### src/rtl/fwd_pkg.sv
// Shared types and helpers for the forwarding/hazard scoreboard.
package fwd_pkg;

  localparam int FWD_REGW   = 5;
  localparam int FWD_NSTAGE = 3;
  localparam int FWD_RDYW   = $clog2(FWD_NSTAGE);

  // Select code meaning "take the operand from the register file".
  localparam int FWD_RF = 0;

  typedef logic [FWD_REGW-1:0] regbits_t;

  // Layout of one in-flight producer entry at the default geometry.
  typedef struct packed {
    logic                vld;
    logic                wr;
    regbits_t            dest;
    logic [FWD_RDYW-1:0] rdy;
  } fwd_entry_t;

  // Producer stage k is reached through mux input k+1 (0 is the regfile).
  function automatic int stg2sel(input int k);
    return k + 1;
  endfunction

endpackage

### src/rtl/fwd_src_match.sv
// Priority search of one source operand over the in-flight producer entries.
module fwd_src_match
  import fwd_pkg::*;
#(
  parameter int NSTAGE = 3,
  parameter int REGW   = 5,
  parameter int RDYW   = 2,
  parameter int SELW   = 2
) (
  input  logic [REGW-1:0]        rs_i,
  input  logic                   used_i,
  input  logic [NSTAGE-1:0]      vld_i,
  input  logic [NSTAGE-1:0]      wr_i,
  input  logic [NSTAGE*REGW-1:0] dest_i,
  input  logic [NSTAGE*RDYW-1:0] rdy_i,
  output logic [SELW-1:0]        sel_o,
  output logic                   need_stall_o
);

  logic found;

  // Youngest matching producer wins; stall if its result is not yet out.
  always_comb begin
    sel_o        = SELW'(FWD_RF);
    need_stall_o = 1'b0;
    found        = 1'b0;
    for (int k = 0; k < NSTAGE; k++) begin
      if (!found && vld_i[k] && wr_i[k] && used_i && (rs_i != '0) &&
          (dest_i[k*REGW +: REGW] == rs_i)) begin
        found = 1'b1;
        if (rdy_i[k*RDYW +: RDYW] <= RDYW'(k)) begin
          sel_o = SELW'(stg2sel(k));
        end else begin
          need_stall_o = 1'b1;
        end
      end
    end
  end

endmodule

### src/rtl/fwd_scoreboard.sv
// Forwarding/hazard unit: producer shift register, per-operand bypass select,
// stall generation and a saturating stall-cycle counter.
module fwd_scoreboard
  import fwd_pkg::*;
#(
  parameter int NSRC   = 2,
  parameter int NSTAGE = 3,
  parameter int REGW   = 5,
  parameter int CNTW   = 16,
  localparam int SELW  = $clog2(NSTAGE + 1),
  localparam int RDYW  = (NSTAGE > 1) ? $clog2(NSTAGE) : 1
) (
  input  logic                 CLK,
  input  logic                 RST,
  input  logic                 id_valid,
  input  logic [NSRC*REGW-1:0] id_rs,
  input  logic [NSRC-1:0]      id_rs_used,
  input  logic [REGW-1:0]      id_dest,
  input  logic                 id_regwr,
  input  logic [RDYW-1:0]      id_rdy_stg,
  input  logic                 flush,
  output logic [NSRC*SELW-1:0] fwd_sel,
  output logic                 stall,
  output logic [CNTW-1:0]      stall_cycles
);

  logic [NSTAGE-1:0]      vld_q,  vld_d;
  logic [NSTAGE-1:0]      wr_q,   wr_d;
  logic [NSTAGE*REGW-1:0] dest_q, dest_d;
  logic [NSTAGE*RDYW-1:0] rdy_q,  rdy_d;
  logic [CNTW-1:0]        cnt_q,  cnt_d;

  logic [NSRC*SELW-1:0]   sel_raw;
  logic [NSRC-1:0]        need_stall;

  for (genvar i = 0; i < NSRC; i++) begin : g_src
    fwd_src_match #(
      .NSTAGE (NSTAGE),
      .REGW   (REGW),
      .RDYW   (RDYW),
      .SELW   (SELW)
    ) u_match (
      .rs_i         (id_rs[i*REGW +: REGW]),
      .used_i       (id_rs_used[i]),
      .vld_i        (vld_q),
      .wr_i         (wr_q),
      .dest_i       (dest_q),
      .rdy_i        (rdy_q),
      .sel_o        (sel_raw[i*SELW +: SELW]),
      .need_stall_o (need_stall[i])
    );
  end

  // A squashed slot must never hold the front end, and idle decode reports zeros.
  assign stall        = id_valid & (|need_stall) & ~flush;
  assign fwd_sel      = id_valid ? sel_raw : '0;
  assign stall_cycles = cnt_q;

  // Age every entry by one stage; decode fills e[0] unless squashed or held.
  always_comb begin
    vld_d  = vld_q;
    wr_d   = wr_q;
    dest_d = dest_q;
    rdy_d  = rdy_q;
    for (int k = NSTAGE - 1; k >= 1; k--) begin
      vld_d[k]                = vld_q[k-1];
      wr_d[k]                 = wr_q[k-1];
      dest_d[k*REGW +: REGW]  = dest_q[(k-1)*REGW +: REGW];
      rdy_d[k*RDYW +: RDYW]   = rdy_q[(k-1)*RDYW +: RDYW];
    end
    vld_d[0]         = id_valid & ~flush & ~stall;
    wr_d[0]          = id_regwr & (id_dest != '0);
    dest_d[0 +: REGW] = id_dest;
    rdy_d[0 +: RDYW]  = id_rdy_stg;
  end

  // Stall counter sticks at all ones instead of wrapping.
  always_comb begin
    cnt_d = cnt_q;
    if (stall && (cnt_q != '1)) begin
      cnt_d = cnt_q + 1'b1;
    end
  end

  // Entry and counter registers with synchronous reset.
  always_ff @(posedge CLK) begin
    if (RST) begin
      vld_q  <= '0;
      wr_q   <= '0;
      dest_q <= '0;
      rdy_q  <= '0;
      cnt_q  <= '0;
    end else begin
      vld_q  <= vld_d;
      wr_q   <= wr_d;
      dest_q <= dest_d;
      rdy_q  <= rdy_d;
      cnt_q  <= cnt_d;
    end
  end

endmodule

### config.mk
export PLATFORM = asap7
export DESIGN_NAME = fwd_scoreboard
export DESIGN_NICKNAME = d
export VERILOG_FILES = /design/src/rtl/fwd_pkg.sv /design/src/rtl/fwd_src_match.sv /design/src/rtl/fwd_scoreboard.sv
export SDC_FILE = /design/constraint.sdc
export NUM_CORES = 1
export LEC_CHECK = 0
export BUFFER_PORTS_ARGS = -buffer_cell BUFx2_ASAP7_75t_R
export CORE_UTILIZATION = 51
export CORNER = TC
export DETAILED_ROUTE_END_ITERATION = 8
export HOLD_SLACK_MARGIN = 5.0
export PLACE_DENSITY = 0.77
export SYNTH_ARGS = -nofsm -noshare
export SYNTH_HDL_FRONTEND = slang
export SYNTH_SLANG_ARGS = --single-unit
### constraint.sdc
# times in ps, capacitances in fF
create_clock -name CLK -period 330 [get_ports CLK]
set_input_delay 16.5 -clock CLK [delete_from_list [all_inputs] [get_ports CLK]]
set_output_delay 16.5 -clock CLK [all_outputs]
set_load 1 [all_outputs]
Word-level counts from Yosys, hierarchy flattened
Index checks and enable logic that the tools add are counted.
{ "op_classes": {"add_sub_neg": 1, "n_lt_le_gt_ge": 3, "n_eq_ne": 7, "muxes": 27, "n_bitwise": 7, "reduce_logical": 36} }
{ "ops": {"columns": ["operator", "n"], "rows": [
  ["equality test 5 bit", 6],
  ["logical AND 1 bit", 28],
  ["2-to-1 mux 2 bit", 9],
  ["2-to-1 mux 1 bit", 17],
  ["adder 16 x 1 -> 16 bit, second input constant", 1],
  ["inequality test 16 bit, second input constant", 1],
  ["nonzero test 5 bit", 3],
  ["AND 1 bit", 5],
  ["less-or-equal comparator 2 x 1 -> 1 bit, second input constant", 2],
  ["logical NOT 1 bit", 4],
  ["2-to-1 mux 4 bit", 1],
  ["less-or-equal comparator 2 bit, second input constant", 1],
  ["inverter 1 bit", 2],
  ["OR reduction 2 bit", 1]
]} }
{ "word_totals": {"register_bits": 43, "inputBits": 24, "output_inout_bits": 21, "word_cells": 86} }

Depth between registers and ports, before layout
Gate-level depths: netlist of run 1.
{ "depth": {"depth_word": 24, "mapped_depth": 8, "mapped_depth_nobuf": 7} }

Hierarchy
A second synthesis of run 1 with hierarchy kept.
{ "hier_totals": {"hier_cells": 278, "area_unflattened_um2": 36.363} }
{ "modules_own_cells": {"columns": ["module", "instances", "cells_each", "area_per_inst_um2", "seq_area_each_um2"], "rows": [
  ["fwd_scoreboard", 1, 206, 26.302, 12.539],
  ["fwd_src_match", 2, 36, 5.030, 0.000]
]} }

Worst setup path before layout of run 1
OpenSTA, ideal clock, no wires.
{ "synth_timing": {"path_kind": "register -> register", "from": "register cnt_q[3] (netlist: stall_cycles[3])", "to": "register cnt_q[1] (netlist: stall_cycles[1])", "arrival_ps": 349.5, "setup_slack_ps": -25.2, "stages_incl_launch_ff": 9, "path_buffers": 1, "synth_period_minus_slack_ps": 355.2, "path_cell_list": "DFFHQNx1 OR5x1 OR4x1 OR3x1 AND3x1 AO32x1 BUFx6f OA211x2 AO21x2"} }
{ "synth_between": {"elab_chain_len": 2} }
{ "synth_lines": {"columns": ["element", "line", "text"], "rows": [
  ["start, declared", "fwd_scoreboard.sv:31", "logic [CNTW-1:0] cnt_q, cnt_d;"],
  ["start signal, assigned", "fwd_scoreboard.sv:98", "cnt_q <= cnt_d;"],
  ["inequality test 16 bit", "fwd_scoreboard.sv:80", "if (stall && (cnt_q != '1)) begin"],
  ["logical AND 1 bit", "fwd_scoreboard.sv:80", null]
]} }
Every way passes these cells.
A chain may end at the register's enable or synchronous reset.

Worst setup path in the final report of run 1
{ "layout_timing": {"from": "register dest_q[9]", "to": "output port stall"} }
{ "layout_between": {"elab_chain_len": 13} }
{ "layout_lines": {"columns": ["element", "line", "text"], "rows": [
  ["start, declared", "fwd_scoreboard.sv:29", "logic [NSTAGE*REGW-1:0] dest_q, dest_d;"],
  ["start signal, assigned", "fwd_scoreboard.sv:96", "dest_q <= dest_d;"],
  ["equality test 5 bit", "fwd_src_match.sv:29", "(dest_i[k*REGW +: REGW] == rs_i)) begin"],
  ["logical AND 1 bit", "fwd_src_match.sv:28", "if (!found && vld_i[k] && wr_i[k] && used_i && (rs_i != '0) &&"],
  ["2-to-1 mux 1 bit", "fwd_src_match.sv:28", null],
  ["logical NOT 1 bit", "fwd_src_match.sv:28", null],
  ["logical AND 1 bit (5 in a row)", "fwd_src_match.sv:28", null],
  ["2-to-1 mux 1 bit", "fwd_src_match.sv:28", null],
  ["OR reduction 2 bit (*)", "fwd_scoreboard.sv:55", "assign stall = id_valid & (|need_stall) & ~flush;"],
  ["AND 1 bit (*) (2 in a row)", "fwd_scoreboard.sv:55", null],
  ["end, declared", "fwd_scoreboard.sv:23", "output logic stall,"]
]} }
Every way passes the cells marked *; elsewhere a longest branch is shown, timed or not.

==> flow_summary.toml, run 1 <==
[cells_and_area]
fin_nets = 398
drive_above_1_share_pct = 56.0
n_fill_cell = 320
final_area_sq_um = 47.0
syn2layout_area_growth_pct = 36.5
antennaDiodeCount = 0
fin_util_pct = 71.1

[drt]
wire_per_inst_um = 1.72
drt_iter0_markers = 45
wl_m4_um = 58
drc = 0
m3_length_um = 377
wl_um = 749
dr.pass1.iters = 4
route.vias.total = 2813
drtAntennaViolNets = 0
wl_m2_um = 279
via_per_inst = 6.47

[timing]
tightest_slew_ps = 150
maxSlewHeadroom_pct = 53.0
hold_slack_ps = 8.93
finalCriticalPeriod_ps = 366
setup-violations-final = 19
hold_viol = 0
finalCritPeriodShare_pct = 111
fmax_ghz = 2.73
rsz0062_at_grt = "true"
skew_ps = 6.49
setup_ws_ps = -36.3
slew_violations = 0

[clocking]
clkTransAtPathRegs_ps = 43
clockBufferDepth = 2
cts_buffers = 5
cts.sinks = 43
clockRootBuffer = "BUFx2"
cts_tree = "done"
clk_latency_ps = 57
cts_htree_levels = 2

[floorplanning]
dieWidth_um = 10.2
start_util_pct = 52.1
die_area_sq_um = 104
boundaryPins = 45
dieHeight_um = 10.2
row_count = 30
coreArea_sq_um = 66.0

[global_route]
track_usage_pct = 9.29
overflow = 0
grt_pass1_vias = 2683
grt_pass1_wl_mm = 1.20
grt_start_max_net_pins = 26

[power_and_ir_drop]
cellLeakagePower_nw = 46.9
ir_worst_vdd_mv = 2.40
clockPowerShare_pct = 32.9
cellPowerDensity_mw_per_mm2 = 6550
swShare_pct = 24.8
p_int_mw = 0.231
switching_power_mw = 0.0764
comb_power_share_pct = 15.3
p_total_mw = 0.308
p_seq_share_pct = 51.8

[job]
drv_cap = 0

[yosys]
synth_xor_area_share_pct = 12.6
avgSynthCellArea_sq_um = 0.134
syn-cell-area_sq_um = 34.4
synth_fa_ha_area_share_pct = 0
netlist_instances = 257
netlist.area_leader.share_pct = 36.4
post_synth_and_or_nand_nor_area_fraction_pct = 31.3
ys_seq_elements = 43
ys_seq_area_share_pct = 36.4
synthTopCellsByCount = "DFFHQNx1 (43), NOR2x1 (32), XOR2x2 (27)"
synth_top_area_cell = "DFFHQNx1"
yosys.cell_count.top_type = "DFFHQNx1"
yosys-top-cells-area = "DFFHQNx1 (36%), XOR2x2 (13%), NOR2x1 (8.1%)"
synth_flop_cell = "DFFHQNx1"
synth-compound-area-share_pct = 14.7
ys_types = 30
synthesis.nets = 281
async_flop_share_pct = 0
synth_comb_area_leader = "simple AND/OR/NAND/NOR gates"
ys_warn_count = 1

[placed_design]
pre_cts_ws_ps = -21.2
place.detailed.hpwl_um = 550
place_area_sq_um = 42.6
port_buffers = 44
globalplace.congestion = 0.610

[worst_setup_path]
cpPeakStageDelay_ps = 73
cp_data_arrival_time_ps = 350
end_kind = "output pin"
cp.required_ps = 314
slowest_stage = "DFFHQNx1"
critPathLaunchType = "flip-flop"
worstPathMaxFanout = 3
cp_cell_sequence = "XOR2x2 > AND4x1 > NAND3x1 > AO33x2 > AO221x1 > AND2x4 > BUFx6f"
worstSetupPathType = "flip-flop to output pin"

[run_status]
violations = "negative setup slack"
outcome = "finished with violations"

[min_path]
hp-class = "primary input to flip-flop"
critical path, delay by kind of cell, from the launching register on:
kind,cells,cell delay (ps)
flops,1,73
buf+inv,1,15
xor+xnor,1,42
simple gates,3,73
compound gates,2,88
repair_timing:
item                       in CTS  in global routing
hold buffers                   18                  2
resized for setup              13                  4
gates cloned                    1                  0
setup endpoints to repair      13                 22
setup buffers                   8                  3
hold endpoints to repair        8                  2
pin swaps                      18                 17
metal layers:
metal  share of wire (%)  GRT usage [%]
M7                     0              0
M4                   7.7           2.24
M5                   4.4           3.71
M6                     0              0
M3                    50           19.7
M2                    37           19.4
metrics by stage:
| step | TNS [ps] | instances |
|---|---|---|
| after floorplan | -162 | 257 |
| after global placement | -83.0 | 396 |
| after detailed placement | -94.4 | 396 |
| after CTS | -352 | 431 |
| after global routing | -438 | 435 |
| final | -293 | 435 |
state kept, by name, summed over array words and instances, names as in the netlist:
name          flops
wr_q              3
stall_cycles     16
vld_q             3
dest_q           15
rdy_q             6
power groups by stage:
stage	combinational, mW	sequential, mW	clock, mW
floorplan	0.0260	0.166	0
global placement	0.0405	0.166	0
detailed placement	0.0407	0.167	0
CTS	0.0455	0.159	0.102
global route	0.0486	0.160	0.106
finish	0.0471	0.159	0.101
layout by cell type, fill, tap and decap left out, types with 2 or more instances in the layout:
| cell | count |
|---|---|
| OA211x2 | 8 |
| XOR2x2 | 27 |
| INVx3 | 2 |
| AND2x2 | 20 |
| AND4x1 | 11 |
| OR4x1 | 4 |
| NAND2x1 | 6 |
| DFFHQNx1 | 43 |
| OR5x1 | 7 |
| AND5x2 | 3 |
| BUFx6f | 3 |
| INVx1 | 24 |
| AOI22x1 | 2 |
| AND3x1 | 13 |
| NAND3x1 | 2 |
| NOR3x1 | 3 |
| BUFx2 | 65 |
| AO21x2 | 4 |
| AOI21x1 | 3 |
| NOR2x1 | 32 |
| BUFx3 | 54 |
| OA21x2 | 14 |
| OR3x1 | 4 |
| OAI21x1 | 4 |
| AND5x1 | 3 |
cells by family after synthesis:
group / after synthesis
compound gates: 43
xor+xnor: 27
buf+inv: 32
flops: 43
simple gates: 112
final timing paths:
path	endpoint	depth (start not counted)	slack, ps	from
max	stall	7	-36	dest_q[9]$_SDFF_PP0_
max reg2reg	stall_cycles[11]$_SDFFE_PP0P_	8	-22	dest_q[2]$_SDFF_PP0_
min reg2reg	rdy_q[4]$_SDFF_PP0_	1	48	rdy_q[2]$_SDFF_PP0_
min	dest_q[0]$_SDFF_PP0_	4	9	id_dest[0]
final cells by class:
cell class / instances / area, sq um / share of cell area (%)
tap: 60 / 1.75 / 3.72
timing repair buffer: 118 / 9.80 / 20.9
multi-input combinational: 182 / 20.9 / 44.5
clock buffer: 6 / 0.802 / 1.71
clock inverter: 2 / 0.146 / 0.310
sequential: 43 / 12.5 / 26.7
inverter: 24 / 1.05 / 2.23
No activity file was read; power rests on OpenSTA's default activity.
==> run 2: changes to the inputs <==
Settings changed: ABC_AREA from default to 1, CORE_UTILIZATION 51 to 54, PLACE_DENSITY 0.77 to 0.79.
==> flow_summary.toml, run 2 <==
[placed_design]
pre_cts_ws_ps = 17.4
place_area_sq_um = 53.8
place.detailed.hpwl_um = 636
dp.cells = 477
port_buffers = 44
globalplace.congestion = 0.544

[cells_and_area]
fin_nets = 490
fin_util_pct = 65.1
drive_above_1_share_pct = 47.1
largest_register_ffs = 16
antennaDiodeCount = 0
final_area_sq_um = 59.2
syn2layout_area_growth_pct = 17.5
final_common_cell = "BUFx2"
final_cell_mix = "BUFx2 (69), NOR2x1 (64), NAND2x1 (50), XOR2x2 (38), DFFHQNx1 (33)"
layout.cells.non_filler = 537

[yosys]
synth_top_area_cell = "DFFHQNx1"
ys_warn_count = 1
synth_flop_cell = "DFFHQNx1"
yosys.cell_count.top_type = "NOR2x1"
avgSynthCellArea_sq_um = 0.134
netlist_instances = 375
netlist.area_leader.share_pct = 24.9
ys_types = 29
ys_seq_elements = 43
async_flop_share_pct = 0
ys_seq_area_share_pct = 24.9
yosys-top-cells-area = "DFFHQNx1 (25%), XOR2x2 (12%), NOR2x1 (11%)"
synthesis.nets = 399
syn-cell-area_sq_um = 50.4
synthTopCellsByCount = "NOR2x1 (64), NAND2x1 (51), DFFHQNx1 (43)"

[floorplanning]
die_area_sq_um = 136
dieHeight_um = 11.7
row_count = 35
dieWidth_um = 11.7
coreArea_sq_um = 90.8
start_util_pct = 55.4
boundaryPins = 45

[drt]
drtAntennaViolNets = 0
dr.pass1.iters = 3
drt_iter0_markers = 49
wl_m4_um = 54
wl_um = 862
via_per_inst = 6.01
wire_per_inst_um = 1.61
wl_m2_um = 340
m3_length_um = 439
drc = 0
route.vias.total = 3228

[timing]
hold_viol = 0
fmax_ghz = 3.01
finalCritPeriodShare_pct = 101
rsz0062_at_grt = "true"
maxSlewHeadroom_pct = 69.4
setup-violations-final = 1
skew_ps = 6.59
tns_ps = -2.77
tightest_slew_ps = 97.9
setup_ws_ps = -2.77
slew_violations = 0
finalCriticalPeriod_ps = 333

[power_and_ir_drop]
p_seq_share_pct = 51.9
switching_power_mw = 0.0943
swShare_pct = 30.4
ir_worst_vdd_mv = 1.67
cellLeakagePower_nw = 52.7
comb_power_share_pct = 24.3
p_int_mw = 0.215
cellPowerDensity_mw_per_mm2 = 5230
clockPowerShare_pct = 23.8

[min_path]
hp-class = "primary input to flip-flop"

[global_route]
grt_pass1_vias = 3120
track_usage_pct = 8.08
grt_pass1_wl_mm = 1.42
grt_start_max_net_pins = 21
overflow = 0

[worst_setup_path]
cp_top_family = "simple AND/OR/NAND/NOR gates"
worstPathMaxFanout = 4
cp.required_ps = 314
cpPeakStageDelay_ps = 82
path_buf_inv = 1
slowest_stage = "DFFHQNx2"
cp_data_arrival_time_ps = 316
critPathLaunchType = "flip-flop"
worstSetupPathType = "flip-flop to output pin"
cp_cell_sequence = "XOR2x1 > NAND2x2 > NOR2x2 > NAND2x2 > NAND2x1 > NAND2x1 > AOI21x1 > AOI21x1 > BUFx6f"
end_kind = "output pin"

[clocking]
cts_tree = "done"
clockBufferDepth = 2
clk_latency_ps = 58
clockRootBuffer = "BUFx2"
cts_buffers = 5
cts.sinks = 43
clkTransAtPathRegs_ps = 40
cts_htree_levels = 2

[run_status]
outcome = "finished with violations"
violations = "negative setup slack"

[job]
drv_cap = 0
## run 2: cell types whose count changed after synthesis, sizes merged, moves of 11 or more
cell	previous run	this run
AND2	21	10
AND4	12	1
AOI21	3	24
INV	24	36
NAND2	6	60
NAND3	2	20
NOR2	32	73
OA21	14	0
OAI21	4	19
XNOR2	0	20
XOR2	27	39
## run 2: cell families (layout without fill, tap and decap cells)
group | Yosys count | after routing | synth area share [%]
flip-flops | 43 | 43 | 24.9
buffers and inverters | 55 | 147 | 9.21
XOR/XNOR | 59 | 59 | 19.0
AND/OR/NAND/NOR | 175 | 175 | 37.0
AO/OA/AOI/OAI | 43 | 43 | 9.96
## run 2: power groups by stage
stage / combinational, mW / sequential (mW) / clock [mW]
2_1_floorplan: 0.0558 / 0.168 / 0
3_3_place_gp: 0.0609 / 0.168 / 0
3_5_place_dp: 0.0616 / 0.169 / 0
4_1_cts: 0.0720 / 0.161 / 0.0746
5_1_grt: 0.0779 / 0.161 / 0.0791
6_report: 0.0752 / 0.161 / 0.0738
## run 2: final timing paths
path / from / end / slack, ps / cells past startpoint
setup / recovery: dest_q[2]$_SDFF_PP0_ / stall / -3 / 9
hold / removal: id_dest[4] / dest_q[4]$_SDFF_PP0_ / 8 / 4
setup reg to reg: dest_q[2]$_SDFF_PP0_ / stall_cycles[10]$_SDFFE_PP0P_ / 4 / 11
hold reg to reg: rdy_q[2]$_SDFF_PP0_ / rdy_q[4]$_SDFF_PP0_ / 47 / 1
## run 2: repair_timing
| item | in CTS | in global routing |
|---|---|---|
| pin swaps | 10 | 23 |
| hold buffers | 19 | 5 |
| setup buffers | 20 | 8 |
| hold endpoints to repair | 23 | 5 |
| gates resized for setup | 13 | 12 |
| gates cloned | 0 | 1 |
| setup endpoints to repair | 5 | 21 |
## run 2: routing by layer
metal	vias up	global-route usage, %	part of all wire [%]
M3	122	16.4	51
M4	36	1.83	6.3
M1	1316	-	-
M6	0	0	0
M2	1754	18.7	39
M5	0	2.17	3.1
M7	-	0	0
## run 2: worst register-to-register path: cells and delay by family, from the launching register on
family	cells	stage delay (ps)
buffers and inverters	1	35
flip-flops	1	82
AND/OR/NAND/NOR	6	108
AO/OA/AOI/OAI	3	49
XOR/XNOR	1	36
## run 2: final cells by class
type / instances / area (sq um)
Clock inverter: 2 / 0.146
Multi-Input combinational cell: 277 / 33.2
Timing Repair Buffer: 102 / 8.47
Clock buffer: 6 / 0.437
Fill cell: 471 / 31.7
Sequential cell: 43 / 12.7
Tap cell: 70 / 2.04
Inverter: 37 / 2.14
## run 2: through the flow
stage,hold slack [ps],power [mW]
after floorplan,19.1,0.223
after global placement,36.8,0.229
after detailed placement,36.7,0.230
after CTS,6.00,0.307
after global routing,5.43,0.318
final,7.99,0.310
